**src/rtl/uart_pkg.sv**
```systemverilog
// Shared UART definitions used by the receiver and the transmitter.
//   uart_state_t  : frame FSM encoding (IDLE/START/DATA/STOP)
//   OVERSAMPLE    : ticks per bit period
//   MID_TICK      : tick index that lands mid start bit
//   DEFAULT_DBITS : default data bits per frame
package uart_pkg;

  typedef enum logic [1:0] {
    IDLE  = 2'd0,
    START = 2'd1,
    DATA  = 2'd2,
    STOP  = 2'd3
  } uart_state_t;

  localparam int OVERSAMPLE    = 16;
  localparam int MID_TICK      = 7;
  localparam int DEFAULT_DBITS = 8;

endpackage

```
**src/rtl/rx_synchronizer.sv**
```systemverilog
// Two-flop synchronizer for an asynchronous single-bit input.
// Both flops reset to RST_VAL so an idle-high line does not look like a
// start bit coming out of reset.
//   clk_50MHz : system clock
//   reset     : synchronous, active-high
//   d         : asynchronous input
//   q         : synchronized output
module rx_synchronizer #(
  parameter logic RST_VAL = 1'b1
) (
  input  logic clk_50MHz,
  input  logic reset,
  input  logic d,
  output logic q
);

  logic meta;

  always_ff @(posedge clk_50MHz) begin
    if (reset) begin
      meta <= RST_VAL;
      q    <= RST_VAL;
    end else begin
      meta <= d;
      q    <= meta;
    end
  end

endmodule

```
**src/rtl/uart_receiver.sv**
```systemverilog
// UART receiver (8N1 by default) driven by a 16x oversampling tick.
// Recovered bytes sit in a ready/valid holding register; stop-bit errors and
// overwrites of an unconsumed byte are reported as one-cycle pulses.
//   clk_50MHz   : system clock
//   reset       : synchronous, active-high
//   tick        : oversampling strobe, 16 per bit
//   rx          : asynchronous serial input, idles high
//   rx_data     : received byte, valid while rx_valid
//   rx_valid    : holding register full
//   rx_ready    : consumer accepts when rx_valid && rx_ready
//   framing_err : pulse, stop bit sampled low
//   overrun     : pulse, unconsumed byte overwritten
//
// state | meaning
// IDLE  | waiting for a low level on the synchronized line
// START | counting to mid start bit to confirm it
// DATA  | sampling data bits mid-bit, LSB first
// STOP  | counting to mid stop bit, then deliver or flag
module uart_receiver
  import uart_pkg::*;
#(
  parameter int DBITS   = DEFAULT_DBITS,
  parameter int SB_TICK = OVERSAMPLE
) (
  input  logic             clk_50MHz,
  input  logic             reset,
  input  logic             tick,
  input  logic             rx,
  output logic [DBITS-1:0] rx_data,
  output logic             rx_valid,
  input  logic             rx_ready,
  output logic             framing_err,
  output logic             overrun
);

  localparam int NW = (DBITS > 1) ? $clog2(DBITS) : 1;

  localparam logic [3:0]    S_MID  = 4'(MID_TICK);
  localparam logic [3:0]    S_LAST = 4'(OVERSAMPLE - 1);
  localparam logic [3:0]    S_STOP = 4'(SB_TICK - 1);
  localparam logic [NW-1:0] N_LAST = NW'(DBITS - 1);

  logic rx_s;

  uart_state_t      state, state_n;
  logic [3:0]       s, s_n;
  logic [NW-1:0]    n, n_n;
  logic [DBITS-1:0] b, b_n;
  logic             deliver;
  logic             stop_bad;

  rx_synchronizer #(.RST_VAL(1'b1)) u_sync (
    .clk_50MHz (clk_50MHz),
    .reset     (reset),
    .d         (rx),
    .q         (rx_s)
  );

  always_ff @(posedge clk_50MHz) begin
    if (reset) begin
      state <= IDLE;
      s     <= '0;
      n     <= '0;
      b     <= '0;
    end else begin
      state <= state_n;
      s     <= s_n;
      n     <= n_n;
      b     <= b_n;
    end
  end

  always_comb begin
    state_n  = state;
    s_n      = s;
    n_n      = n;
    b_n      = b;
    deliver  = 1'b0;
    stop_bad = 1'b0;
    case (state)
      IDLE: begin
        if (!rx_s) begin
          state_n = START;
          s_n     = '0;
        end
      end
      START: begin
        if (tick) begin
          if (s == S_MID) begin
            // still low at mid start bit: a real start; otherwise a glitch
            if (!rx_s) begin
              state_n = DATA;
              s_n     = '0;
              n_n     = '0;
            end else begin
              state_n = IDLE;
            end
          end else begin
            s_n = s + 4'd1;
          end
        end
      end
      DATA: begin
        if (tick) begin
          if (s == S_LAST) begin
            b_n = {rx_s, b[DBITS-1:1]};
            s_n = '0;
            if (n == N_LAST) begin
              state_n = STOP;
            end else begin
              n_n = n + 1'b1;
            end
          end else begin
            s_n = s + 4'd1;
          end
        end
      end
      STOP: begin
        if (tick) begin
          // leave at mid stop bit so a back-to-back start edge is not missed
          if (s == S_STOP) begin
            state_n  = IDLE;
            deliver  = rx_s;
            stop_bad = !rx_s;
          end else begin
            s_n = s + 4'd1;
          end
        end
      end
      default: state_n = IDLE;
    endcase
  end

  always_ff @(posedge clk_50MHz) begin
    if (reset) begin
      rx_data     <= '0;
      rx_valid    <= 1'b0;
      framing_err <= 1'b0;
      overrun     <= 1'b0;
    end else begin
      framing_err <= stop_bad;
      // an accept in the same cycle frees the slot, so that is not an overrun
      overrun     <= deliver && rx_valid && !rx_ready;
      if (deliver) begin
        rx_data  <= b;
        rx_valid <= 1'b1;
      end else if (rx_valid && rx_ready) begin
        rx_valid <= 1'b0;
      end
    end
  end

endmodule

```
**config.mk**
```make
export PLATFORM = asap7
export DESIGN_NAME = uart_receiver
export DESIGN_NICKNAME = d
export VERILOG_FILES = /design/src/rtl/uart_pkg.sv /design/src/rtl/rx_synchronizer.sv /design/src/rtl/uart_receiver.sv
export SDC_FILE = /design/constraint.sdc
export NUM_CORES = 1
export LEC_CHECK = 0
export ABC_AREA = 1
export BUFFER_PORTS_ARGS = -buffer_cell BUFx2_ASAP7_75t_R
export CORE_AREA = 0.8 0.8 9.2 9.4
export CORNER = WC
export DETAILED_ROUTE_END_ITERATION = 6
export DIE_AREA = 0 0 10 10.2
export PLACE_DENSITY_LB_ADDON = 0.12
export SETUP_SLACK_MARGIN = 10.0
export SYNTH_ARGS = -nofsm -noshare
export SYNTH_HDL_FRONTEND = slang
export SYNTH_SLANG_ARGS = --single-unit
```
**constraint.sdc**
```tcl
# times in ps, capacitances in fF
create_clock -name clk_50MHz -period 340 [get_ports clk_50MHz]
set_input_delay 85 -clock clk_50MHz [delete_from_list [all_inputs] [get_ports clk_50MHz]]
set_output_delay 85 -clock clk_50MHz [all_outputs]
set_load 2 [all_outputs]
```
Word level (Yosys, flattened, before mapping)
Cells that the tools add are included.
{"block": "op_classes", "add_sub_neg": 2, "eq_ne": 17, "muxes": 30, "n_bitwise": 3, "reduce_logical": 13}
{"operator": "two-way mux 4 bit", "n": 7}
{"operator": "inequality test 2 bit (second input constant)", "n": 11}
{"operator": "two-way mux 2 bit", "n": 9}
{"operator": "two-way mux 3 bit", "n": 6}
{"operator": "one-hot mux 4 bit (4 select lines)", "n": 1}
{"operator": "one-hot mux 2 bit (4 select lines)", "n": 1}
{"operator": "AND reduction 8 bit", "n": 1}
{"operator": "AND reduction 7 bit", "n": 1}
{"operator": "one-hot mux 3 bit (2 select lines)", "n": 1}
{"operator": "two-way mux 1 bit", "n": 5}
{"operator": "adder 4 x 1 -> 4 bit (second input constant)", "n": 1}
{"operator": "== test 2 bit (second input constant)", "n": 2}
{"operator": "== test 4 x 3 -> 1 bit (second input constant)", "n": 1}
{"operator": "== test 4 bit (second input constant)", "n": 1}
{"operator": "AND reduction 4 bit", "n": 1}
{"operator": "nonzero test 2 bit", "n": 2}
{"operator": "OR reduction 4 bit", "n": 1}
{"operator": "adder 3 x 1 -> 3 bit (second input constant)", "n": 1}
{"operator": "== test 3 bit (second input constant)", "n": 1}
{"operator": "logical AND 1 bit", "n": 3}
{"operator": "NOT 1 bit", "n": 3}
{"operator": "AND reduction 3 bit", "n": 1}
{"operator": "== test 2 x 1 -> 1 bit (second input constant)", "n": 1}
{"operator": "logical NOT 1 bit", "n": 2}
{"operator": "logical NOT 2 bit", "n": 1}
{"block": "word_totals", "regBits": 30, "inputBits": 5, "out_inout_bits": 11, "word_cells": 75}

Logic depth before layout (Yosys ltp)
Gate-level depths: netlist of the first run.
{"block": "logic_depth", "depth_word": 6, "mapped_depth": 9, "depth_no_buf": 7}

Modules after synthesis
Synthesis of the first run repeated with hierarchy kept, for this count alone.
{"block": "hier_totals", "hier_cells": 187, "area_unflattened_um2": 23.911}
{"module": "uart_receiver", "n_inst": 1, "cells_per_inst": 180, "area_each_um2": 22.891, "seq_area_each_um2": 8.165}
{"module": "rx_synchronizer", "n_inst": 1, "cells_per_inst": 7, "area_each_um2": 1.021, "seq_area_each_um2": 0.583}

Least setup slack after synthesis of the first run
Ideal clock, no wire load.
{"block": "synth_timing", "kind": "reg-to-reg", "from": "reg s[3]", "to": "reg state[1]", "setup_time_ps": 29.9, "arrival_ps": 322.2, "required_time_ps": 310.1, "path_slack_ps": -12.1, "stages_incl_launch_ff": 8, "path_buffers": 0, "period_less_slack_ps": 352.1, "path_cell_list": "DFFHQNx1 > INVx2 > NOR2x1 > AOI21x1 > NOR2x2 > INVx1 > OAI21x1 > AOI21x1"}
{"block": "synth_between", "elab_chain_cells": 3, "word_cells_on_any_way": 6, "cone_classes": "eq/ne: 5; reduce/logical: 1"}
{"element": "from (decl)", "line_no": "uart_receiver.sv:46", "text": "logic [3:0] s, s_n;"}
{"element": "from (signal assigned)", "line_no": "uart_receiver.sv:67", "text": "s <= s_n;"}
{"element": "== test 4 bit / == test 4 x 3 -> 1 bit (equally long branches)", "line_no": "uart_receiver.sv:105, uart_receiver.sv:121, uart_receiver.sv:89"}
{"element": "inequality test 2 bit (no source line)"}
{"element": "AND reduction 8 bit (no source line) (*)"}
{"element": "to (signal assigned)", "line_no": "uart_receiver.sv:66", "text": "state <= state_n;"}
{"element": "to (decl)", "line_no": "uart_receiver.sv:45", "text": "uart_state_t state, state_n;"}
Every way passes the cells marked *; elsewhere a longest branch is shown, timed or not.
A chain may end at the register's enable or synchronous reset.

Worst setup path in the final report of the first run
{"block": "layout_timing", "from": "reg state[1]", "to": "reg s[3]"}
{"block": "layout_between", "elab_chain_cells": 3, "word_cells_on_any_way": 10, "cone_classes": "eq/ne: 7; mux: 1; reduce/logical: 2"}
{"element": "== test 2 bit / == test 2 x 1 -> 1 bit (equally long branches)", "line_no": "uart_receiver.sv:80", "text": "case (state)"}
{"element": "inequality test 2 bit (no source line)"}
{"element": "AND reduction 4 bit (no source line)"}
Several ways; a longest one is shown, not always the timed one.

==> results of run 1 <==
==> path summary, 6_finish.rpt <==
| path | from | to | slack (ps) | cells after the start |
|---|---|---|---|---|
| min | rx | u_sync.meta$_SDFF_PP1_ | 37 | 2 |
| min reg2reg | u_sync.meta$_SDFF_PP1_ | u_sync.q$_SDFF_PP1_ | 67 | 1 |
| max | state[1]$_SDFFE_PP0P_ | s[3]$_SDFFE_PP0P_ | 4 | 8 |
| max reg2reg | state[1]$_SDFFE_PP0P_ | s[3]$_SDFFE_PP0P_ | 4 | 8 |
==> power by group <==
group,internal (W),switching (W)
Clock,0.0000485,0.0000310
Sequential,0.0000847,0.00000129
Combinational,0.0000251,0.0000350
Total,0.000158,0.0000673
==> cell type report <==
cell class,instances,share of cell area
Multi-Input combinational cell,138,0.453
Sequential cell,30,0.255
Timing Repair Buffer,60,0.157
Tap cell,62,0.0528
Inverter,33,0.0485
Clock buffer,8,0.0328
==> timing repair <==
item | 4_1_cts | 5_1_grt
setup buffers | 8 | 6
hold buffers | 0 | 0
gates cloned | 1 | 1
pin swaps | 7 | 34
endpoints found under the setup margin | 27 | 27
gates resized for setup | 7 | 8
==> critical path: stages (launching register included) <==
cell and delay [ps]:
DFFHQNx1 106, BUFx6f 42, NAND2x2 22, AND2x4 37
INVx3 14, OAI21x1 19, BUFx6f 38, OAI21x1 16
AOI21x1 17
==> cell usage in the layout (no fill, tap or decap), types with 2 or more instances in the layout <==
cell type,Yosys,final
OR2x2,2,2
AND2x2,3,2
AND3x1,3,3
NAND2x1,20,19
OR4x1,16,16
BUFx6f,4,12
NOR3x1,5,5
INVx1,28,24
AOI21x1,31,31
AO21x1,11,11
OAI21x1,16,16
DFFHQNx1,30,30
NOR2x1,12,11
BUFx3,1,9
BUFx2,5,44
INVx3,1,4
NAND2x2,3,5
NAND3x1,6,6
NOR2x2,5,7
INVx2,3,4
==> through the flow <==
| stage | setup WS (ps) | instances | util | TNS (ps) |
|---|---|---|---|---|
| 4_1_cts | 1.09 | 325 | 0.478 | 0 |
| 6_report | 4.41 | 331 | 0.489 | 0 |
| 2_1_floorplan | -5.98 | 211 | - | -18.0 |
| 5_1_grt | -5.47 | 331 | 0.489 | -26.1 |
| 3_3_place_gp | -7.48 | 308 | 0.450 | -103 |
| 3_5_place_dp | -14.1 | 308 | 0.450 | -167 |
==> state kept, by name, summed over array words and instances (netlist names) <==
register	cells
b	8
rx_data	8
s	4
n	3
state	2
framing_err	1
overrun	1
rx_valid	1
u_sync.meta	1
u_sync.q	1
==> layer usage <==
| layer | share of wire | GRT usage | vias to the layer above |
|---|---|---|---|
| M3 | 0.50 | 0.135 | 58 |
| M1 | - | - | 809 |
| M6 | 0 | 0 | 0 |
| M2 | 0.42 | 0.144 | 1024 |
| M5 | 0.018 | 0.0183 | 0 |
| M7 | 0 | 0 | - |
| M4 | 0.055 | 0.0180 | 17 |
==> kinds of logic after synthesis <==
family | synth area share
AND/OR/NAND/NOR | 0.314
XOR/XNOR | 0.00596
AO/OA/AOI/OAI | 0.239
buffers and inverters | 0.116
flip-flops | 0.325
==> results.toml, run 1 <==
[clock_tree]
h-tree-depth = 2
cts_tree = "built"
cts.path.max_buffers = 2
cts-root-buf = "BUFx2"
clk_latency_ps = 77
cts_made_buffers = 5
path_clk_slew_ps = 50
cts_sinks = 30

[hold_path]
hold_class = "primary input to register"

[sta]
tightest_slew_ps = 97.4
relSlewSlack = 0.696
fmax_mhz = 2980
hold_viol_final = 0
fin_crit_ps = 336
slew_violations = 0
whs_ps = 36.5
finClkSkew_ps = 6.63
rsz0062_at_grt = "yes"
setup_viol = 0
fin_crit_sh = 0.987

[grt]
grt_pass1_wl_um = 830
grt_remaining_overflow = 0
grt_start_max_net_pins = 20
grt_pass1_vias = 1840
grtUsageTotal = 0.0655

[drt]
drt_first_pass_iters = 3
routed_wl_um = 490
num_vias = 1908
wl_m4_um = 27
drtIter0Drc = 5
final_antenna_net_count = 0
avgRoutedWirePerCell_um = 1.48
remaining_drc_errors = 0
wl_m2_um = 206
m3_length_um = 246
vias_per_cell = 5.76

[synth]
synth_area_leaders = "DFFHQNx1, AOI21x1, OAI21x1"
synth_commonest_cells = "AOI21x1, DFFHQNx1, INVx1, NAND2x1"
synth.distinct_cells = 25
synth_nets = 216
netlist.area_leader.share = 0.325
synth-async-reset-ratio = 0
synthesis.area_um2 = 26.9
ys_seq_elements = 30
syn_area_per_cell_um2 = 0.128
synth_cells = 211
yosysSeqAreaShare = 0.325
synth_ff_type = "DFFHQNx1"
synth.largest_area_cell = "DFFHQNx1"
yosys_warnings = 1
synthMostInstantiatedCell = "AOI21x1"

[floorplan]
dieArea_um2 = 102
std_cell_rows = 31
die_h_um = 10.2
die_w_um = 10
ios = 16
core_area_um2 = 70.1
initial_core_util = 0.384

[final_layout]
nets = 273
num-fill-cells = 385
register_area_um2 = 8.75
multi_input_area_um2 = 15.5
diodes = 0
syn_to_final_growth_pct = 27.2
layout-drive-gt1-share = 0.357
final_area_um2 = 34.2

[setup_path]
critical_path_class = "register to register"
crit_path_max_fanout = 4
worst_ep_arrival_time_ps = 389
required_ps = 393
startpoint_type = "register"
end_kind = "register"

[placed_design]
place_congestion = 0.530
dpl_cell_area_um2 = 31.5
io_buffers = 15
dp_hpwl_um = 371

[run_status]
status = "complete, no violations"

[pwr]
p_per_area_nw_per_um2 = 6600
power_w = 0.000226
peakVddDrop_uv = 2740
p_leak_nw = 470

[run]
cap_viol_max_count = 0
Note: power is estimated with default switching activity, not from simulation.
==> run 2: changes to the inputs <==
==> constraint.sdc (replaced) <==
# times in ps, capacitances in fF
create_clock -name clk_50MHz -period 340 [get_ports clk_50MHz]
set_input_delay 34 -clock clk_50MHz [delete_from_list [all_inputs] [get_ports clk_50MHz]]
set_output_delay 34 -clock clk_50MHz [all_outputs]
set_load 2 [all_outputs]
==> results.toml, run 2 (synthesis results as in run 1) <==
[run]
cap_viol_max_count = 0

[setup_path]
r2r_slack_ps = 5
slowest_delay_ps = 103
required_ps = 391
r2r_start = "s[0]$_SDFFE_PP0P_"
worst_ep_arrival_time_ps = 386
crit_path_max_fanout = 6
startpoint = "s[0]$_SDFFE_PP0P_"
reg2reg_to = "b[3]$_SDFFE_PP0P_"
critical_path_class = "register to register"
end_kind = "register"
crit_path_top_delay_cell = "DFFHQNx1"
r2r_cells = 6
startpoint_type = "register"
crit_chain = "NOR2x2 -> NAND3x2 -> BUFx6f -> BUFx6f -> OR4x1 -> AOI21x1"
cp_common_cell = "BUFx6f"
crit_end = "b[3]$_SDFFE_PP0P_"

[grt]
grt_pass1_wl_um = 827
grt_pass1_vias = 1834
grt_start_max_net_pins = 20
grt_remaining_overflow = 0
grtUsageTotal = 0.0653

[clock_tree]
cts-root-buf = "BUFx2"
path_clk_slew_ps = 49
clk_latency_ps = 75
cts_made_buffers = 5
cts_sinks = 30
h-tree-depth = 2
cts.path.max_buffers = 2
cts_tree = "built"

[drt]
final_antenna_net_count = 0
remaining_drc_errors = 0
drtIter0Drc = 21
routed_wl_um = 497
vias_per_cell = 5.71
drt_first_pass_iters = 2
avgRoutedWirePerCell_um = 1.49
num_vias = 1907

[sta]
hold_viol_final = 0
fmax_mhz = 2980
relSlewSlack = 0.606
tightest_slew_ps = 126
rsz0062_at_grt = "yes"
slew_violations = 0
fin_crit_ps = 335
setup_viol = 0
finClkSkew_ps = 7.04
whs_ps = 15.0
fin_crit_sh = 0.986
fin_ws_ps = 4.90

[final_layout]
layout-drive-gt1-share = 0.364
diodes = 0
nets = 276
utilization = 0.486
largestRegisters = "b (8), rx_data (8), s (4)"
final_cell_mix = "BUFx2, AOI21x1, DFFHQNx1"
final_area_um2 = 34.1
syn_to_final_growth_pct = 26.5
num-fill-cells = 385
final_common_cell = "BUFx2"

[floorplan]
dieArea_um2 = 102
core_area_um2 = 70.1
die_w_um = 10
std_cell_rows = 31
initial_core_util = 0.384
die_h_um = 10.2
ios = 16

[placed_design]
place_ws_ps = -4.68
io_buffers = 15
place_congestion = 0.552
dp_hpwl_um = 364
dpl_cell_area_um2 = 31.5

[hold_path]
hold_class = "primary input to register"

[pwr]
p_per_area_nw_per_um2 = 5930
power_w = 0.000202
peakVddDrop_uv = 1730
p_leak_nw = 463

[run_status]
status = "complete, no violations"
==> run 2: how the worst min path moves through the flow <==
stage / startpoint / to / slack [ps] / cells after the start
6_report: rx / u_sync.meta$_SDFF_PP1_ / 15 / 3
5_1_grt: rx / u_sync.meta$_SDFF_PP1_ / 10 / 3
4_1_cts: rx / u_sync.meta$_SDFF_PP1_ / 12 / 3
3_5_place_dp: u_sync.meta$_SDFF_PP1_ / u_sync.q$_SDFF_PP1_ / 68 / 1
3_3_place_gp: u_sync.meta$_SDFF_PP1_ / u_sync.q$_SDFF_PP1_ / 68 / 1
2_1_floorplan: reset / u_sync.q$_SDFF_PP1_ / 40 / 2
==> run 2: final cells by class <==
class	instances	area (um2)	area share
multi-input combinational	138	15.5	0.456
sequential	30	8.75	0.257
timing repair buffer	63	5.60	0.164
tap	62	1.81	0.0531
inverter	33	1.63	0.0479
clock buffer	8	0.758	0.0223
==> run 2: worst max-delay path, delay by kind of cell (launching register included) <==
family	cells	cell delay (ps)
compound gates	1	19
simple gates	3	115
flops	1	103
buf+inv	2	71
==> run 2: repair_timing <==
| item | 4_1_cts | 5_1_grt |
|---|---|---|
| setup buffers | 6 | 6 |
| cloned | 1 | 1 |
| pin swaps | 3 | 18 |
| gates resized for setup | 6 | 8 |
| endpoints found under the hold margin | 5 | 0 |
| hold buffers | 3 | 0 |
| endpoints found under the setup margin | 27 | 28 |
==> run 2: where the power goes <==
part	total (W)	internal, W	switching (W)
clock network	0.0000570	0.0000277	0.0000293
logic	0.0000590	0.0000240	0.0000346
registers	0.0000861	0.0000847	0.00000132
total	0.000202	0.000136	0.0000652
==> run 2: metal layers <==
layer / wire length (um) / up-vias / GRT usage
M6: 0 / 0 / 0
M3: 250 / 55 / 0.131
M7: 0 / - / 0
M1: - / 816 / -
M5: 11 / 0 / 0.0196
M2: 211 / 1023 / 0.147
M4: 22 / 13 / 0.0180
==> run 2: per-stage QoR <==
stage / std cells / TNS (ps)
global route: 334 / -108
detailed placement: 309 / -33.2
CTS: 327 / 0
finish: 334 / 0
floorplan: 211 / -18.0
global placement: 309 / -39.5
==> run 3: changes to the inputs <==
--- a/config.mk
+++ b/config.mk
@@ -7,12 +7,14 @@
 export LEC_CHECK = 0
 export ABC_AREA = 1
 export BUFFER_PORTS_ARGS = -buffer_cell BUFx2_ASAP7_75t_R
-export CORE_AREA = 0.8 0.8 9.2 9.4
+export CORE_AREA = 0.8 0.8 8.7 8.9
 export CORNER = WC
 export DETAILED_ROUTE_END_ITERATION = 6
-export DIE_AREA = 0 0 10 10.2
+export DIE_AREA = 0 0 9.5 9.7
 export PLACE_DENSITY_LB_ADDON = 0.12
 export SETUP_SLACK_MARGIN = 10.0
 export SYNTH_ARGS = -nofsm -noshare
 export SYNTH_HDL_FRONTEND = slang
+export SYNTH_HIERARCHICAL = 1
+export SYNTH_MINIMUM_KEEP_SIZE = 0
 export SYNTH_SLANG_ARGS = --single-unit
==> constraint.sdc (replaced) <==
# times in ps, capacitances in fF
create_clock -name clk_50MHz -period 340 [get_ports clk_50MHz]
set_input_delay 68 -clock clk_50MHz [delete_from_list [all_inputs] [get_ports clk_50MHz]]
set_output_delay 68 -clock clk_50MHz [all_outputs]
set_load 2 [all_outputs]
==> results.toml, run 3 <==
[run_status]
status = "complete, no violations"

[drt]
vias_per_cell = 5.28
final_antenna_net_count = 0
drt_first_pass_iters = 2
num_vias = 1541
remaining_drc_errors = 0
routed_wl_um = 364
avgRoutedWirePerCell_um = 1.25
drtIter0Drc = 17

[floorplan]
core_area_um2 = 61.7
initial_core_util = 0.387
ios = 16
std_cell_rows = 29
die_w_um = 9.50
dieArea_um2 = 92.2
die_h_um = 9.70

[synth]
synthMostInstantiatedCell = "INVx1"
synth.distinct_cells = 25
synth-async-reset-ratio = 0
synth_commonest_cells = "INVx1, DFFHQNx1, AOI21x1, NOR2x1, NAND2x1"
syn_area_per_cell_um2 = 0.128
yosysSeqAreaShare = 0.366
synth_cells = 187
synth_area_leaders = "DFFHQNx1, AOI21x1, NOR2x1"
synth_nets = 192
netlist.area_leader.share = 0.366
synth_ff_type = "DFFHQNx1"
ys_seq_elements = 30
synth.largest_area_cell = "DFFHQNx1"
yosys_warnings = 33
synthesis.area_um2 = 23.9

[grt]
grt_pass1_vias = 1537
grt_remaining_overflow = 0
grt_start_max_net_pins = 19
grt_pass1_wl_um = 649
grtUsageTotal = 0.0542

[sta]
fin_ws_ps = 4.97
fin_crit_ps = 335
slew_violations = 0
fin_crit_sh = 0.985
rsz0062_at_grt = "yes"
hold_viol_final = 0
tightest_slew_ps = 118
setup_viol = 0
fmax_mhz = 2980
relSlewSlack = 0.630
finClkSkew_ps = 6.64

[pwr]
pwr-share-seq = 0.368
p_clk_frac = 0.190
switching_share = 0.390
combPwrFrac = 0.442
p_sw_w = 0.0000990
p_per_area_nw_per_um2 = 8560
internal-power_w = 0.000154
peakVddDrop_uv = 1730
p_leak_nw = 382

[placed_design]
io_buffers = 15
place_ws_ps = -11.4
place_congestion = 0.529
dp_hpwl_um = 277

[hold_path]
hold_class = "primary input to register"

[setup_path]
required_ps = 392
r2r_slack_ps = 5
critical_path_class = "register to register"
end_kind = "register"
startpoint_type = "register"
worst_ep_arrival_time_ps = 387
crit_path_max_fanout = 14

[final_layout]
nets = 238
largestRegisters = "b (8), rx_data (8), s (4)"
syn_to_final_growth_pct = 23.8
utilization = 0.480
layout-drive-gt1-share = 0.368
final_common_cell = "BUFx2"
diodes = 0
final_cell_mix = "BUFx2, INVx1, DFFHQNx1"

[clock_tree]
cts_tree = "built"
cts_sinks = 30
cts.path.max_buffers = 2
path_clk_slew_ps = 49
h-tree-depth = 2
clk_latency_ps = 76
cts_made_buffers = 5
cts-root-buf = "BUFx2"

[run]
cap_viol_max_count = 0
[run 3: changes by cell type in the layout (fill, tap and decap cells not counted), moves of 7 or more]
cell and change:
NOR2x1 +9, OR4x1 -16, OA21x2 +9, INVx1 +10, AOI21x1 -8, NAND2x1 -7, AO21x1 -8, BUFx2 -12
AOI211x1 +7
[run 3: area by class of cell]
cell class / count / area [um2]
Fill cell: 345 / 32.1
Clock buffer: 6 / 0.481
Sequential cell: 30 / 8.75
Multi-Input combinational cell: 111 / 12.7
Tap cell: 58 / 1.69
Timing Repair Buffer: 46 / 3.98
Clock inverter: 2 / 0.146
Inverter: 39 / 1.84
[run 3: stage by stage]
step / instance area, um2 / hold slack (ps) / TNS, ps / power, W / std cells
final: 29.6 / 12.9 / 0 / 0.000254 / 292
after global routing: 29.6 / 5.49 / -73.0 / 0.000264 / 292
after CTS: 29.1 / 11.2 / 0 / 0.000255 / 287
after detailed placement: 27.1 / 76.6 / -11.4 / 0.000194 / 268
after global placement: 27.1 / 74.8 / 0 / 0.000193 / 268
after floorplan: 23.9 / 72.2 / -87.9 / 0.000175 / 187
[run 3: final timing paths]
check | start | cells past startpoint | endpoint
max | state[0]$_SDFFE_PP0P_ | 6 | b[4]$_SDFFE_PP0P_
max reg2reg | state[0]$_SDFFE_PP0P_ | 6 | b[4]$_SDFFE_PP0P_
min reg2reg | u_sync/meta$_SDFF_PP1_ | 1 | u_sync/q$_SDFF_PP1_
min | rx | 3 | u_sync/meta$_SDFF_PP1_
[run 3: power by group through the flow]
stage | logic (W) | clock network [W] | registers [W]
finish | 0.000112 | 0.0000481 | 0.0000934
global route | 0.000119 | 0.0000521 | 0.0000937
CTS | 0.000112 | 0.0000493 | 0.0000934
detailed placement | 0.0000971 | 0 | 0.0000971
global placement | 0.0000961 | 0 | 0.0000970
floorplan | 0.0000765 | 0 | 0.0000985
[run 3: timing repair]
item                       4_1_cts  5_1_grt
hold buffers                     0        0
setup endpoints to repair       24       25
pin swaps                        9       10
resized for setup                7        3
gates cloned                     0        1
setup buffers                   11        4
[run 3: routing by layer]
layer	GRT usage	wire, um
M2	0.122	159
M3	0.104	176
M4	0.0212	20
M5	0.0165	8
M6	0	0
M7	0	0
[run 3: logic make-up (layout without fill, tap and decap cells)]
| group | count (synthesis) | after routing | synth area share |
|---|---|---|---|
| xor gates and xnor gates | 1 | 1 | 0.00671 |
| and+or+nand+nor | 56 | 56 | 0.241 |
| AOI/OAI and AO/OA | 54 | 54 | 0.271 |
| buffers and inverters | 46 | 93 | 0.115 |
| DFF | 30 | 30 | 0.366 |
[run 3: critical path, cell delays in order, from the launching register on]
cell	delay (ps)
DFFHQNx1	115
INVx5	29
NOR2x2	26
AND4x1	51
BUFx6f	42
NOR2x1	22
AOI211x1	23
